[config.mk]
export PLATFORM = ihp-sg13g2
export DESIGN_NAME = instruction_fetch_unit
export DESIGN_NICKNAME = d
export VERILOG_FILES = /design/src/rtl/fetch_pkg.sv /design/src/rtl/fetch_fifo.sv /design/src/rtl/instruction_fetch_unit.sv
export SDC_FILE = /design/constraint.sdc
export NUM_CORES = 1
export LEC_CHECK = 0
export ABC_AREA = 1
export BUFFER_PORTS_ARGS = -buffer_cell sg13g2_buf_4
export CELL_PAD_IN_SITES_DETAIL_PLACEMENT = 1
export CELL_PAD_IN_SITES_GLOBAL_PLACEMENT = 1
export CORE_ASPECT_RATIO = 1.4
export CORE_UTILIZATION = 39
export CTS_BUF_LIST = sg13g2_buf_16
export CTS_CLUSTER_SIZE = 5
export DETAILED_ROUTE_END_ITERATION = 8
export PLACE_DENSITY = 0.82
export SKIP_CTS_REPAIR_TIMING = 1
export SYNTH_ARGS = -nofsm -noshare
export SYNTH_HDL_FRONTEND = slang
export SYNTH_SLANG_ARGS = --single-unit
export TNS_END_PERCENT = 50
[constraint.sdc]
create_clock -name clock -period 2.5 [get_ports clock]
set_input_delay 0.25 -clock clock [delete_from_list [all_inputs] [get_ports clock]]
set_output_delay 0.25 -clock clock [all_outputs]
set_load 0.02 [all_outputs]
[src/rtl/fetch_pkg.sv]
// Shared types and constants for the instruction fetch path.
// A fetch entry pairs a program counter with the word read from that address.
package fetch_pkg;

    localparam int          WORD_W           = 32;
    localparam logic [31:0] PC_STEP          = 32'd4;
    localparam logic [31:0] RESET_PC_DEFAULT = 32'h0000_0000;

    typedef struct packed {
        logic [WORD_W-1:0] pc;
        logic [WORD_W-1:0] instr;
    } fetch_entry_t;

    // Word-aligns a byte address by clearing the two low bits.
    function automatic logic [WORD_W-1:0] word_align(input logic [WORD_W-1:0] addr);
        return addr & ~32'h0000_0003;
    endfunction

endpackage

[src/rtl/fetch_fifo.sv]
// Synchronous FIFO of fetch entries with a flush that empties it at the edge.
// Pointers wrap modulo DEPTH, which must be a power of two of at least 2.
module fetch_fifo
    import fetch_pkg::*;
#(
    parameter  int DEPTH = 2,
    localparam int PTR_W = $clog2(DEPTH),
    localparam int CNT_W = $clog2(DEPTH + 1)
) (
    input  logic             clock,
    input  logic             reset_n,
    input  logic             flush,
    input  logic             push,
    input  fetch_entry_t     push_data,
    input  logic             pop,
    output fetch_entry_t     head_data,
    output logic [CNT_W-1:0] count,
    output logic             empty,
    output logic             full
);

    fetch_entry_t     mem [DEPTH];
    logic [PTR_W-1:0] rd_ptr;
    logic [PTR_W-1:0] wr_ptr;
    logic             do_push;
    logic             do_pop;

    always_comb begin
        empty   = (count == '0);
        full    = (count == CNT_W'(DEPTH));
        do_pop  = pop && !empty;
        do_push = push && (!full || do_pop);
    end

    // Storage carries no reset; entries are only observed once count covers them.
    always_ff @(posedge clock) begin
        if (do_push && !flush) begin
            mem[wr_ptr] <= push_data;
        end
    end

    always_ff @(posedge clock or negedge reset_n) begin
        if (!reset_n) begin
            rd_ptr <= '0;
            wr_ptr <= '0;
            count  <= '0;
        end else if (flush) begin
            rd_ptr <= '0;
            wr_ptr <= '0;
            count  <= '0;
        end else begin
            if (do_pop) begin
                rd_ptr <= rd_ptr + PTR_W'(1);
            end
            if (do_push) begin
                wr_ptr <= wr_ptr + PTR_W'(1);
            end
            case ({do_push, do_pop})
                2'b10:   count <= count + CNT_W'(1);
                2'b01:   count <= count - CNT_W'(1);
                default: count <= count;
            endcase
        end
    end

    assign head_data = mem[rd_ptr];

    overflow_guard: assert property (@(posedge clock) disable iff (!reset_n)
        (push && !flush) |-> (!full || pop));

endmodule

[src/rtl/instruction_fetch_unit.sv]
// Fetch front end: owns the PC, tracks the single outstanding memory read,
// and buffers returned words so decode back-pressure never drops data.
module instruction_fetch_unit
    import fetch_pkg::*;
#(
    parameter logic [31:0] RESET_PC   = RESET_PC_DEFAULT,
    parameter int          FIFO_DEPTH = 2
) (
    input  logic        clock,
    input  logic        reset_n,
    output logic [31:0] read_address,
    input  logic [31:0] instruction,
    input  logic        redirect_valid,
    input  logic [31:0] redirect_target,
    output logic        out_valid,
    input  logic        out_ready,
    output logic [31:0] out_instruction,
    output logic [31:0] out_pc,
    output logic [31:0] out_pc_plus4
);

    // Handshake: an entry transfers on every rising edge where out_valid and
    // out_ready are both high; out_valid never drops without a pop or redirect.

    localparam int          CNT_W      = $clog2(FIFO_DEPTH + 1);
    localparam logic [31:0] BOOT_PC    = word_align(RESET_PC);

    logic [31:0]      pc_q;
    logic             inflight_q;
    logic [31:0]      inflight_pc_q;

    logic             pop;
    logic             issue;
    logic             fifo_push;
    logic [CNT_W:0]   occupancy;
    logic [31:0]      redirect_pc;
    fetch_entry_t     push_entry;
    fetch_entry_t     head_entry;
    logic [CNT_W-1:0] fifo_count;
    logic             fifo_empty;
    logic             fifo_full;

    // Occupancy counts the word still in flight so a stall never overfills the buffer.
    always_comb begin
        pop         = out_valid && out_ready;
        occupancy   = {1'b0, fifo_count}
                    + {{CNT_W{1'b0}}, inflight_q}
                    - {{CNT_W{1'b0}}, pop};
        issue       = !redirect_valid && (occupancy < (CNT_W + 1)'(FIFO_DEPTH));
        fifo_push   = inflight_q && !redirect_valid;
        redirect_pc = word_align(redirect_target);
        push_entry  = '{pc: inflight_pc_q, instr: instruction};
    end

    always_ff @(posedge clock or negedge reset_n) begin
        if (!reset_n) begin
            pc_q          <= BOOT_PC;
            inflight_q    <= 1'b0;
            inflight_pc_q <= '0;
        end else if (redirect_valid) begin
            pc_q       <= redirect_pc;
            inflight_q <= 1'b0;
        end else if (issue) begin
            pc_q          <= pc_q + PC_STEP;
            inflight_q    <= 1'b1;
            inflight_pc_q <= pc_q;
        end else begin
            inflight_q <= 1'b0;
        end
    end

    fetch_fifo #(
        .DEPTH (FIFO_DEPTH)
    ) u_fifo (
        .clock     (clock),
        .reset_n   (reset_n),
        .flush     (redirect_valid),
        .push      (fifo_push),
        .push_data (push_entry),
        .pop       (pop),
        .head_data (head_entry),
        .count     (fifo_count),
        .empty     (fifo_empty),
        .full      (fifo_full)
    );

    always_comb begin
        read_address    = pc_q;
        out_valid       = !fifo_empty;
        out_instruction = out_valid ? head_entry.instr : '0;
        out_pc          = out_valid ? head_entry.pc    : '0;
        out_pc_plus4    = out_valid ? (head_entry.pc + PC_STEP) : '0;
    end

    push_fits: assert property (@(posedge clock) disable iff (!reset_n)
        fifo_push |-> (!fifo_full || pop));

    address_aligned: assert property (@(posedge clock) disable iff (!reset_n)
        read_address[1:0] == 2'b00);

endmodule

==> out/results.ini, run 1 <==
[drt]
wirelength_mm=38.7
drt-wirelength-per-cell_um=23.9
drt-initial-drc-count=356
via_count=8686
drt.antenna.violating_nets=0
viasPerCell=5.37
drc=0
first_pass_iters=4

[outcome]
outcome=complete, but fails checks
violations=max-fanout violations, negative setup slack

[synth]
synth.distinct_cells=29
synth.top_cell.area_share_pct=54.3
synth_area_leaders=dfrbpq_1 (54%), o21ai_1 (8.5%), nand2_1 (6.7%)
synthCells=1158
syn_area_um2=17000
yosys_register_bits=189
synth_top_cell_by_area=dfrbpq_1
synth_most_common_cell=dfrbpq_1
synthFlopType=dfrbpq_1
yosys_warnings=1
yosysSeqAreaShare_pct=54.3
avgSynthCellArea_um2=14.7
synth_common_cells=dfrbpq_1 (189), inv_1 (169), o21ai_1 (159)

[sta]
timing.final.ws_setup_ns=-0.324
drv_fanout=1
slew_headroom_pct=70.7
hold_viol=0
timing.final.crit_share_pct=113
fin_crit_ns=2.82
finalSetupViolations=15
fin_hold_ws_ns=0.133
fmax_mhz=354
clock_skew_ns=0.00728
drv_slew=0
rsz0062_at_grt=yes
worst_pin_slew_ns=0.734

[die]
die_w_um=212
initial_core_util_pct=39.4
rows=65
tap_cells=0
core_area_um2=43300
die_h_um=282
die_area_um2=59800
ioPinCount=197

[worst_setup_path]
cp_max_fo=7
worstReg2RegEnd=read_address[31]
ff2ff_setup_slack_ns=-0.01
ff2ff_path_depth=15
cp-end-kind=output port
startpoint_type=flop
cp_common_cell=nand2_2
reg2reg_from=read_address[2]
slowest_delay_ns=0.21
worstPathRequired_ns=2.25
cp_slowest_cell=dfrbpq_2
crit_arrival_ns=2.57
critPathKind=reg2out

[hold_path]
hp-class=in2reg
hold_depth=3
min_to=read_address[2]
min_from=redirect_target[2]

[clock_network]
cts_root_buffer=buf_16
cts_max_path_buffers=3
clock_sinks=189
clock_latency_ns=0.29
clkSlewWorstSetupHoldPaths_ns=0.02
cts_max_level=5
cts_made_buffers=49
cts_tree=built

[finish]
drive_gt1_share_pct=18.7
syn_to_final_growth_pct=39.8
antenna_cells=0
fill_cells=2993
nets=1685

[global_routing]
grt_first_pass_wirelength_mm=60.8
antenna_found_initial=0
grt_max_degree=17
track_usage_pct=8.60
grt_pass1_vias=9276
grt_overflow=0

[pwr]
total_leakage_power_nw=1220
peakVddDrop_v=0.0153
powerDensity_nw_per_um2=627

[placement]
gp_congestion=0.528
io_buffer_count=188
pre_cts_ws_ns=-0.214
dp_hpwl_mm=30.4

[flow_run]
drv_cap=0

## how the worst max path moves through the flow
stage | start | endpoint | slack (ns) | cells past startpoint
after floorplan | u_fifo.rd_ptr | out_pc_plus4[30] | 0.003 | 24
after global placement | u_fifo.rd_ptr | out_pc_plus4[30] | -0.05 | 26
after detailed placement | u_fifo.rd_ptr | out_pc_plus4[30] | -0.21 | 25
after CTS | u_fifo.rd_ptr | out_pc_plus4[30] | -0.55 | 25
after global routing | u_fifo.mem[0][35] | out_pc_plus4[28] | -0.56 | 26
final | u_fifo.rd_ptr | out_pc_plus4[28] | -0.32 | 25
## cells in the final DEF, fill, tap and decap left out, types with 11 or more instances in the layout
cell type / n
nor3_1: 19
a21oi_1: 122
xnor2_1: 13
nand2_1: 149
inv_1: 170
nand2_2: 12
dfrbpq_1: 188
buf_16: 49
buf_1: 148
nand2b_1: 17
buf_2: 12
tiehi: 124
a22oi_1: 20
nor2_1: 122
nor3_2: 14
nand3_1: 33
nor2_2: 11
buf_4: 187
o21ai_1: 159
## sequential cells by signal (all words and copies together), names as in the netlist
signal,flops
inflight_pc_q,30
inflight_q,1
read_address,30
u_fifo.count,2
u_fifo.mem,124
u_fifo.rd_ptr,1
u_fifo.wr_ptr,1
## routing by layer
metal   global-route usage, %  wire length, um  up-vias
Metal5                      0                0        -
Metal4                  0.154              771        0
Metal3                   12.5            15800       89
Metal2                   22.8            22200     3932
Metal1                      -                -     4665
## worst max-delay path: cells and delay by family (launching register included)
| kind | cells | cell delay, ns |
|---|---|---|
| and+or+nand+nor | 20 | 1.56 |
| buffers and inverters | 3 | 0.29 |
| AOI/OAI and AO/OA | 2 | 0.23 |
| DFF | 1 | 0.21 |
## stage by stage
stage | std cells | util (%) | cell area (um2) | setup TNS [ns] | total power, mW
after floorplan | 1286 | - | 18000 | 0 | 8.73
after global placement | 1555 | 49.3 | 21400 | -0.174 | 10.8
after detailed placement | 1555 | 49.3 | 21400 | -1.31 | 11.0
after CTS | 1607 | 54.5 | 23600 | -5.88 | 15.0
after global routing | 1618 | 55.0 | 23800 | -7.77 | 15.7
final | 1618 | 55.0 | 23800 | -3.00 | 14.9
## cell families (layout without fill, tap and decap cells)
group,after synthesis,count (layout),synth area share [%]
and+or+nand+nor,402,402,19.0
buffers and inverters,247,579,8.87
other,2,130,0.0852
muxes,2,2,0.224
DFF,189,189,54.3
AOI/OAI and AO/OA,303,303,16.4
xor gates and xnor gates,13,13,1.11
## final cells by class
type	instances	area, um2	area share [%]
clock buffers	49	2220	9.33
clock inverters	3	16.3	0.0685
inverters	172	945	3.97
multi-input cells	720	6350	26.7
flip-flops and latches	189	9260	38.9
tie cells	130	943	3.96
repair buffers	355	4090	17.2
## where the power goes
group | internal [mW] | switching, mW
Clock | 2.84 | 1.10
Combinational | 1.95 | 2.65
Sequential | 5.89 | 0.504
No activity file was read; power rests on OpenSTA's default activity.
==> run 2, diff against run 1 <==
--- a/config.mk
+++ b/config.mk
@@ -7,10 +7,8 @@
 export LEC_CHECK = 0
 export ABC_AREA = 1
 export BUFFER_PORTS_ARGS = -buffer_cell sg13g2_buf_4
-export CELL_PAD_IN_SITES_DETAIL_PLACEMENT = 1
-export CELL_PAD_IN_SITES_GLOBAL_PLACEMENT = 1
 export CORE_ASPECT_RATIO = 1.4
-export CORE_UTILIZATION = 39
+export CORE_UTILIZATION = 50
 export CTS_BUF_LIST = sg13g2_buf_16
 export CTS_CLUSTER_SIZE = 5
 export DETAILED_ROUTE_END_ITERATION = 8
==> out/results.ini, run 2 (same netlist as run 1, synthesis figures left out) <==
[worst_setup_path]
worstSetupEndpoint=out_pc_plus4[29]
startpoint_type=flop
reg2reg_from=read_address[2]
critPathKind=reg2out
worstReg2RegEnd=read_address[30]
ff2ff_setup_slack_ns=0
worstPathRequired_ns=2.25
cp-end-kind=output port
cp_max_fo=7
ff2ff_path_depth=16
crit_arrival_ns=2.56
crit_start=u_fifo.rd_ptr

[finish]
largest_reg_flops=124
syn_to_final_growth_pct=39.9
layout.cells.most_common=dfrbpq_1
fill_cells=1553
antenna_cells=0
drive_gt1_share_pct=19.2
layout_common_cells=dfrbpq_1 (188), buf_4 (184), inv_1 (169)
largest_register=u_fifo.mem
nets=1686

[drt]
wirelength_mm=35.0
drt-wirelength-per-cell_um=21.6
first_pass_iters=6
drt.antenna.violating_nets=0
drt-initial-drc-count=435
viasPerCell=5.29
drc=0
via_count=8558

[sta]
finalSetupViolations=14
rsz0062_at_grt=yes
clock_skew_ns=0.00456
tns_ns=-3.02
worst_pin_slew_ns=0.793
drv_fanout=1
fin_hold_ws_ns=0.138
fin_crit_ns=2.81
fmax_mhz=356
hold_viol=0
timing.final.crit_share_pct=112
slew_headroom_pct=68.4
drv_slew=0
timing.final.ws_setup_ns=-0.312

[placement]
io_buffer_count=188
gp_congestion=0.530
dp_hpwl_mm=26.9

[clock_network]
cts_root_buffer=buf_16
cts_max_level=5
clock_sinks=189
clkSlewWorstSetupHoldPaths_ns=0.02
cts_made_buffers=49
cts_max_path_buffers=3
cts_tree=built
clock_latency_ns=0.29

[die]
initial_core_util_pct=50.9
tap_cells=0
die_w_um=191
rows=57
die_h_um=253
core_area_um2=33500
ioPinCount=197
die_area_um2=48400

[global_routing]
grt_pass1_vias=8613
antenna_found_initial=0
track_usage_pct=9.68
grt_max_degree=17
grt_overflow=0
grt_first_pass_wirelength_mm=55.8

[pwr]
total_leakage_power_nw=798
powerDensity_nw_per_um2=623
peakVddDrop_v=0.0175

[hold_path]
hold_depth=3
hp-class=in2reg

[flow_run]
drv_cap=0

[outcome]
violations=max-fanout violations, negative setup slack
outcome=complete, but fails checks

==> run 2: power breakdown <==
group / total [mW] / internal (mW) / switching [mW]
sequential: 6.38 / 5.89 / 0.496
clock: 3.91 / 2.84 / 1.07
combinational: 4.56 / 1.96 / 2.60
==> run 2: cell type report <==
type | count | area [um2] | share of cell area [%]
sequential | 189 | 9260 | 38.8
multi-input combinational | 720 | 6380 | 26.8
timing repair buffer | 356 | 4070 | 17.1
clock buffer | 49 | 2220 | 9.32
inverter | 172 | 951 | 3.99
tie | 130 | 943 | 3.96
clock inverter | 3 | 16.3 | 0.0685
==> run 2: worst min-delay path by stage <==
stage                                   from           endpoint  slack, ns
after floorplan            inflight_pc_q[10]  inflight_pc_q[10]       0.27
after global placement      u_fifo.mem[1][8]   u_fifo.mem[1][8]       0.28
after detailed placement    u_fifo.mem[1][9]   u_fifo.mem[1][9]       0.28
after CTS                 redirect_target[2]    read_address[2]       0.11
after global routing      redirect_target[2]    read_address[2]       0.11
final                     redirect_target[2]    read_address[2]       0.14
==> run 2: metal layers <==
metal	vias up	global-route usage (%)	wire, um
Metal4	4	0	772
Metal1	4660	-	-
Metal3	108	13.9	14200
Metal5	-	0	13
Metal2	3786	26.0	20100
==> run 2: metrics by stage <==
stage	util (%)	instance area (um2)	power, mW	setup slack [ns]	instances
2_1_floorplan	-	18000	8.73	0.00263	1286
3_3_place_gp	63.7	21300	10.7	-0.0471	1558
3_5_place_dp	63.7	21300	10.8	-0.128	1558
4_1_cts	70.4	23600	14.8	-0.465	1610
5_1_grt	71.1	23800	15.6	-0.545	1619
6_report	71.1	23800	14.9	-0.312	1619
==> run 2: critical path, cell delays in order, from the launching register on <==
cell,delay (ns)
dfrbpq_2,0.21
o21ai_1,0.13
nand2_1,0.10
nor2_2,0.09
nand2_2,0.06
nor2_2,0.07
nand2_2,0.06
nor2_2,0.07
nand2_2,0.06
nor2_2,0.07
nand2_2,0.06
nor2_2,0.07
nand2_2,0.06
nor2_2,0.07
nand2_2,0.07
nor2_2,0.06
nand3_1,0.08
buf_4,0.09
nor4_2,0.15
nand2_2,0.13
nor2_2,0.08
nand2_2,0.07
buf_2,0.09
o21ai_1,0.10
nand2_1,0.07
buf_4,0.09
==> run 3, diff against run 2 <==
--- a/config.mk
+++ b/config.mk
@@ -8,11 +8,11 @@
 export ABC_AREA = 1
 export BUFFER_PORTS_ARGS = -buffer_cell sg13g2_buf_4
 export CORE_ASPECT_RATIO = 1.4
-export CORE_UTILIZATION = 50
+export CORE_UTILIZATION = 60
 export CTS_BUF_LIST = sg13g2_buf_16
 export CTS_CLUSTER_SIZE = 5
 export DETAILED_ROUTE_END_ITERATION = 8
-export PLACE_DENSITY = 0.82
+export PLACE_DENSITY = 0.92
 export SKIP_CTS_REPAIR_TIMING = 1
 export SYNTH_ARGS = -nofsm -noshare
 export SYNTH_HDL_FRONTEND = slang
==> constraint.sdc (replaced) <==
create_clock -name clock -period 3.3 [get_ports clock]
set_input_delay 0.33 -clock clock [delete_from_list [all_inputs] [get_ports clock]]
set_output_delay 0.33 -clock clock [all_outputs]
set_load 0.02 [all_outputs]
==> out/results.ini, run 3 (same netlist as run 1, synthesis figures left out) <==
[pwr]
powerDensity_nw_per_um2=486
switching_share_pct=29.8
p_clk_share_pct=26.4
power_frac_seq_pct=42.8
total_power_mw=11.4
intPower_mw=8.02
p_comb_share_pct=30.8
p_sw_mw=3.40
total_leakage_power_nw=508
peakVddDrop_v=0.00982

[clock_network]
clkSlewWorstSetupHoldPaths_ns=0.02
clock_latency_ns=0.28
cts_max_level=5
cts_tree=built
clock_sinks=189
cts_max_path_buffers=3
cts_made_buffers=49
cts_root_buffer=buf_16

[drt]
drc=0
via_count=9589
viasPerCell=6.02
drt.antenna.violating_nets=0
drt-wirelength-per-cell_um=26.4
wirelength_mm=42.1
first_pass_iters=5
drt-initial-drc-count=862

[outcome]
violations=max-fanout violations
outcome=complete, but fails checks

[finish]
syn_to_final_growth_pct=37.8
multiInputGateArea_um2=6300
drive_gt1_share_pct=17.6
final_cells=1593
layout.cells.most_common=buf_4
regArea_um2=9260
stdcell_area_um2=23500
largest_register=u_fifo.mem
layout_common_cells=buf_4 (189), dfrbpq_1 (188), inv_1 (171)
nets=1660
fill_cells=912
postLayoutCoreUtil_pct=84.1
antenna_cells=0
largest_reg_flops=124

[sta]
rsz0062_at_grt=yes
fin_crit_ns=3.30
drv_fanout=1
worst_pin_slew_ns=0.597
timing.final.crit_share_pct=100
clock_skew_ns=0.00328
fmax_mhz=303
drv_slew=0
slew_headroom_pct=76.2
finalSetupViolations=0
hold_viol=0

[global_routing]
grt_overflow=0
grt_first_pass_wirelength_mm=61.6
antenna_found_initial=0
track_usage_pct=12.7
grt_pass1_vias=8949
grt_max_degree=17

[placement]
dpl_cell_area_um2=20900
gp_congestion=0.555
io_buffer_count=188
dp_hpwl_mm=26.8
dp.cells=1504

[worst_setup_path]
cp-end-kind=output port
worstPathRequired_ns=2.97
cp_common_cell=nor2_2
ff2ff_setup_slack_ns=0.37
cp_top_family=simple AND/OR/NAND/NOR gates
critPathKind=reg2out
crit_arrival_ns=2.97
cp_slowest_cell=dfrbpq_2
cp_max_fo=7
path_buf_inv=4
startpoint_type=flop
slowest_delay_ns=0.23
reg2reg_from=read_address[3]
crit_start=u_fifo.rd_ptr

[die]
initial_core_util_pct=61.0
die_area_um2=41600
die_h_um=234
tap_cells=0
die_w_um=177
core_area_um2=27900
ioPinCount=197
rows=52

[hold_path]
hp-class=in2reg
min_from=instruction[6]

[flow_run]
drv_cap=0

## run 3: changes by cell type in the layout (fill, tap and decap cells not counted), sizes merged
cell,before,now
buf,405,379
## run 3: layer usage
layer	up-vias	part of all wire, %	global-route usage [%]	routed length (um)
Metal1	4609	-	-	-
Metal4	4	8.7	0.771	3670
Metal2	4457	54	35.1	22500
Metal5	-	0.064	0	27
Metal3	519	38	16.9	15900
## run 3: area by class of cell
type	instances	area share, %
flip-flops and latches	189	39.4
multi-input cells	720	26.8
repair buffers	330	16.2
clock buffers	49	9.47
inverters	172	4.03
tie cells	130	4.02
clock inverters	3	0.0695
## run 3: final timing paths
path                       cells after the start           endpoint
max                                           26   out_pc_plus4[24]
min                                            3   u_fifo.mem[0][6]
max reg2reg                                   16   read_address[30]
min reg2reg                                    2  inflight_pc_q[22]
max in group asynchronous                      4  inflight_pc_q[31]
min in group asynchronous                      1   read_address[12]
## run 3: worst reg2reg max path: stages, from the launching register on
cell and delay, ns:
dfrbpq_1 0.24, nand2_2 0.12, nor3_2 0.14, nand4_1 0.26, nor3_2 0.19, nand4_1 0.24, nor3_2 0.20, nand4_1 0.31
nor3_2 0.16, nand3_1 0.20, nor3_2 0.15, nand3_1 0.18, nor3_2 0.16, nand2_1 0.11, nand2_1 0.05, nand3_1 0.07
nand2_1 0.04
## run 3: power by group through the flow
stage          logic [mW]  registers [mW]  clock network [mW]
2_1_floorplan        1.83            4.79                   0
3_3_place_gp         3.18            4.81                   0
3_5_place_dp         3.29            4.85                   0
4_1_cts              3.42            4.87                3.01
5_1_grt              3.81            4.96                3.11
6_report             3.52            4.89                3.01
## run 3: per-stage QoR
| step | setup WS (ns) | setup TNS (ns) | hold WS [ns] |
|---|---|---|---|
| floorplan | 0.704 | 0 | 0.268 |
| global placement | 0.238 | 0 | 0.277 |
| detailed placement | 0.0816 | 0 | 0.281 |
| CTS | -0.329 | -2.48 | 0.203 |
| global route | -0.250 | -1.85 | 0.211 |
| finish | 0.000930 | 0 | 0.226 |
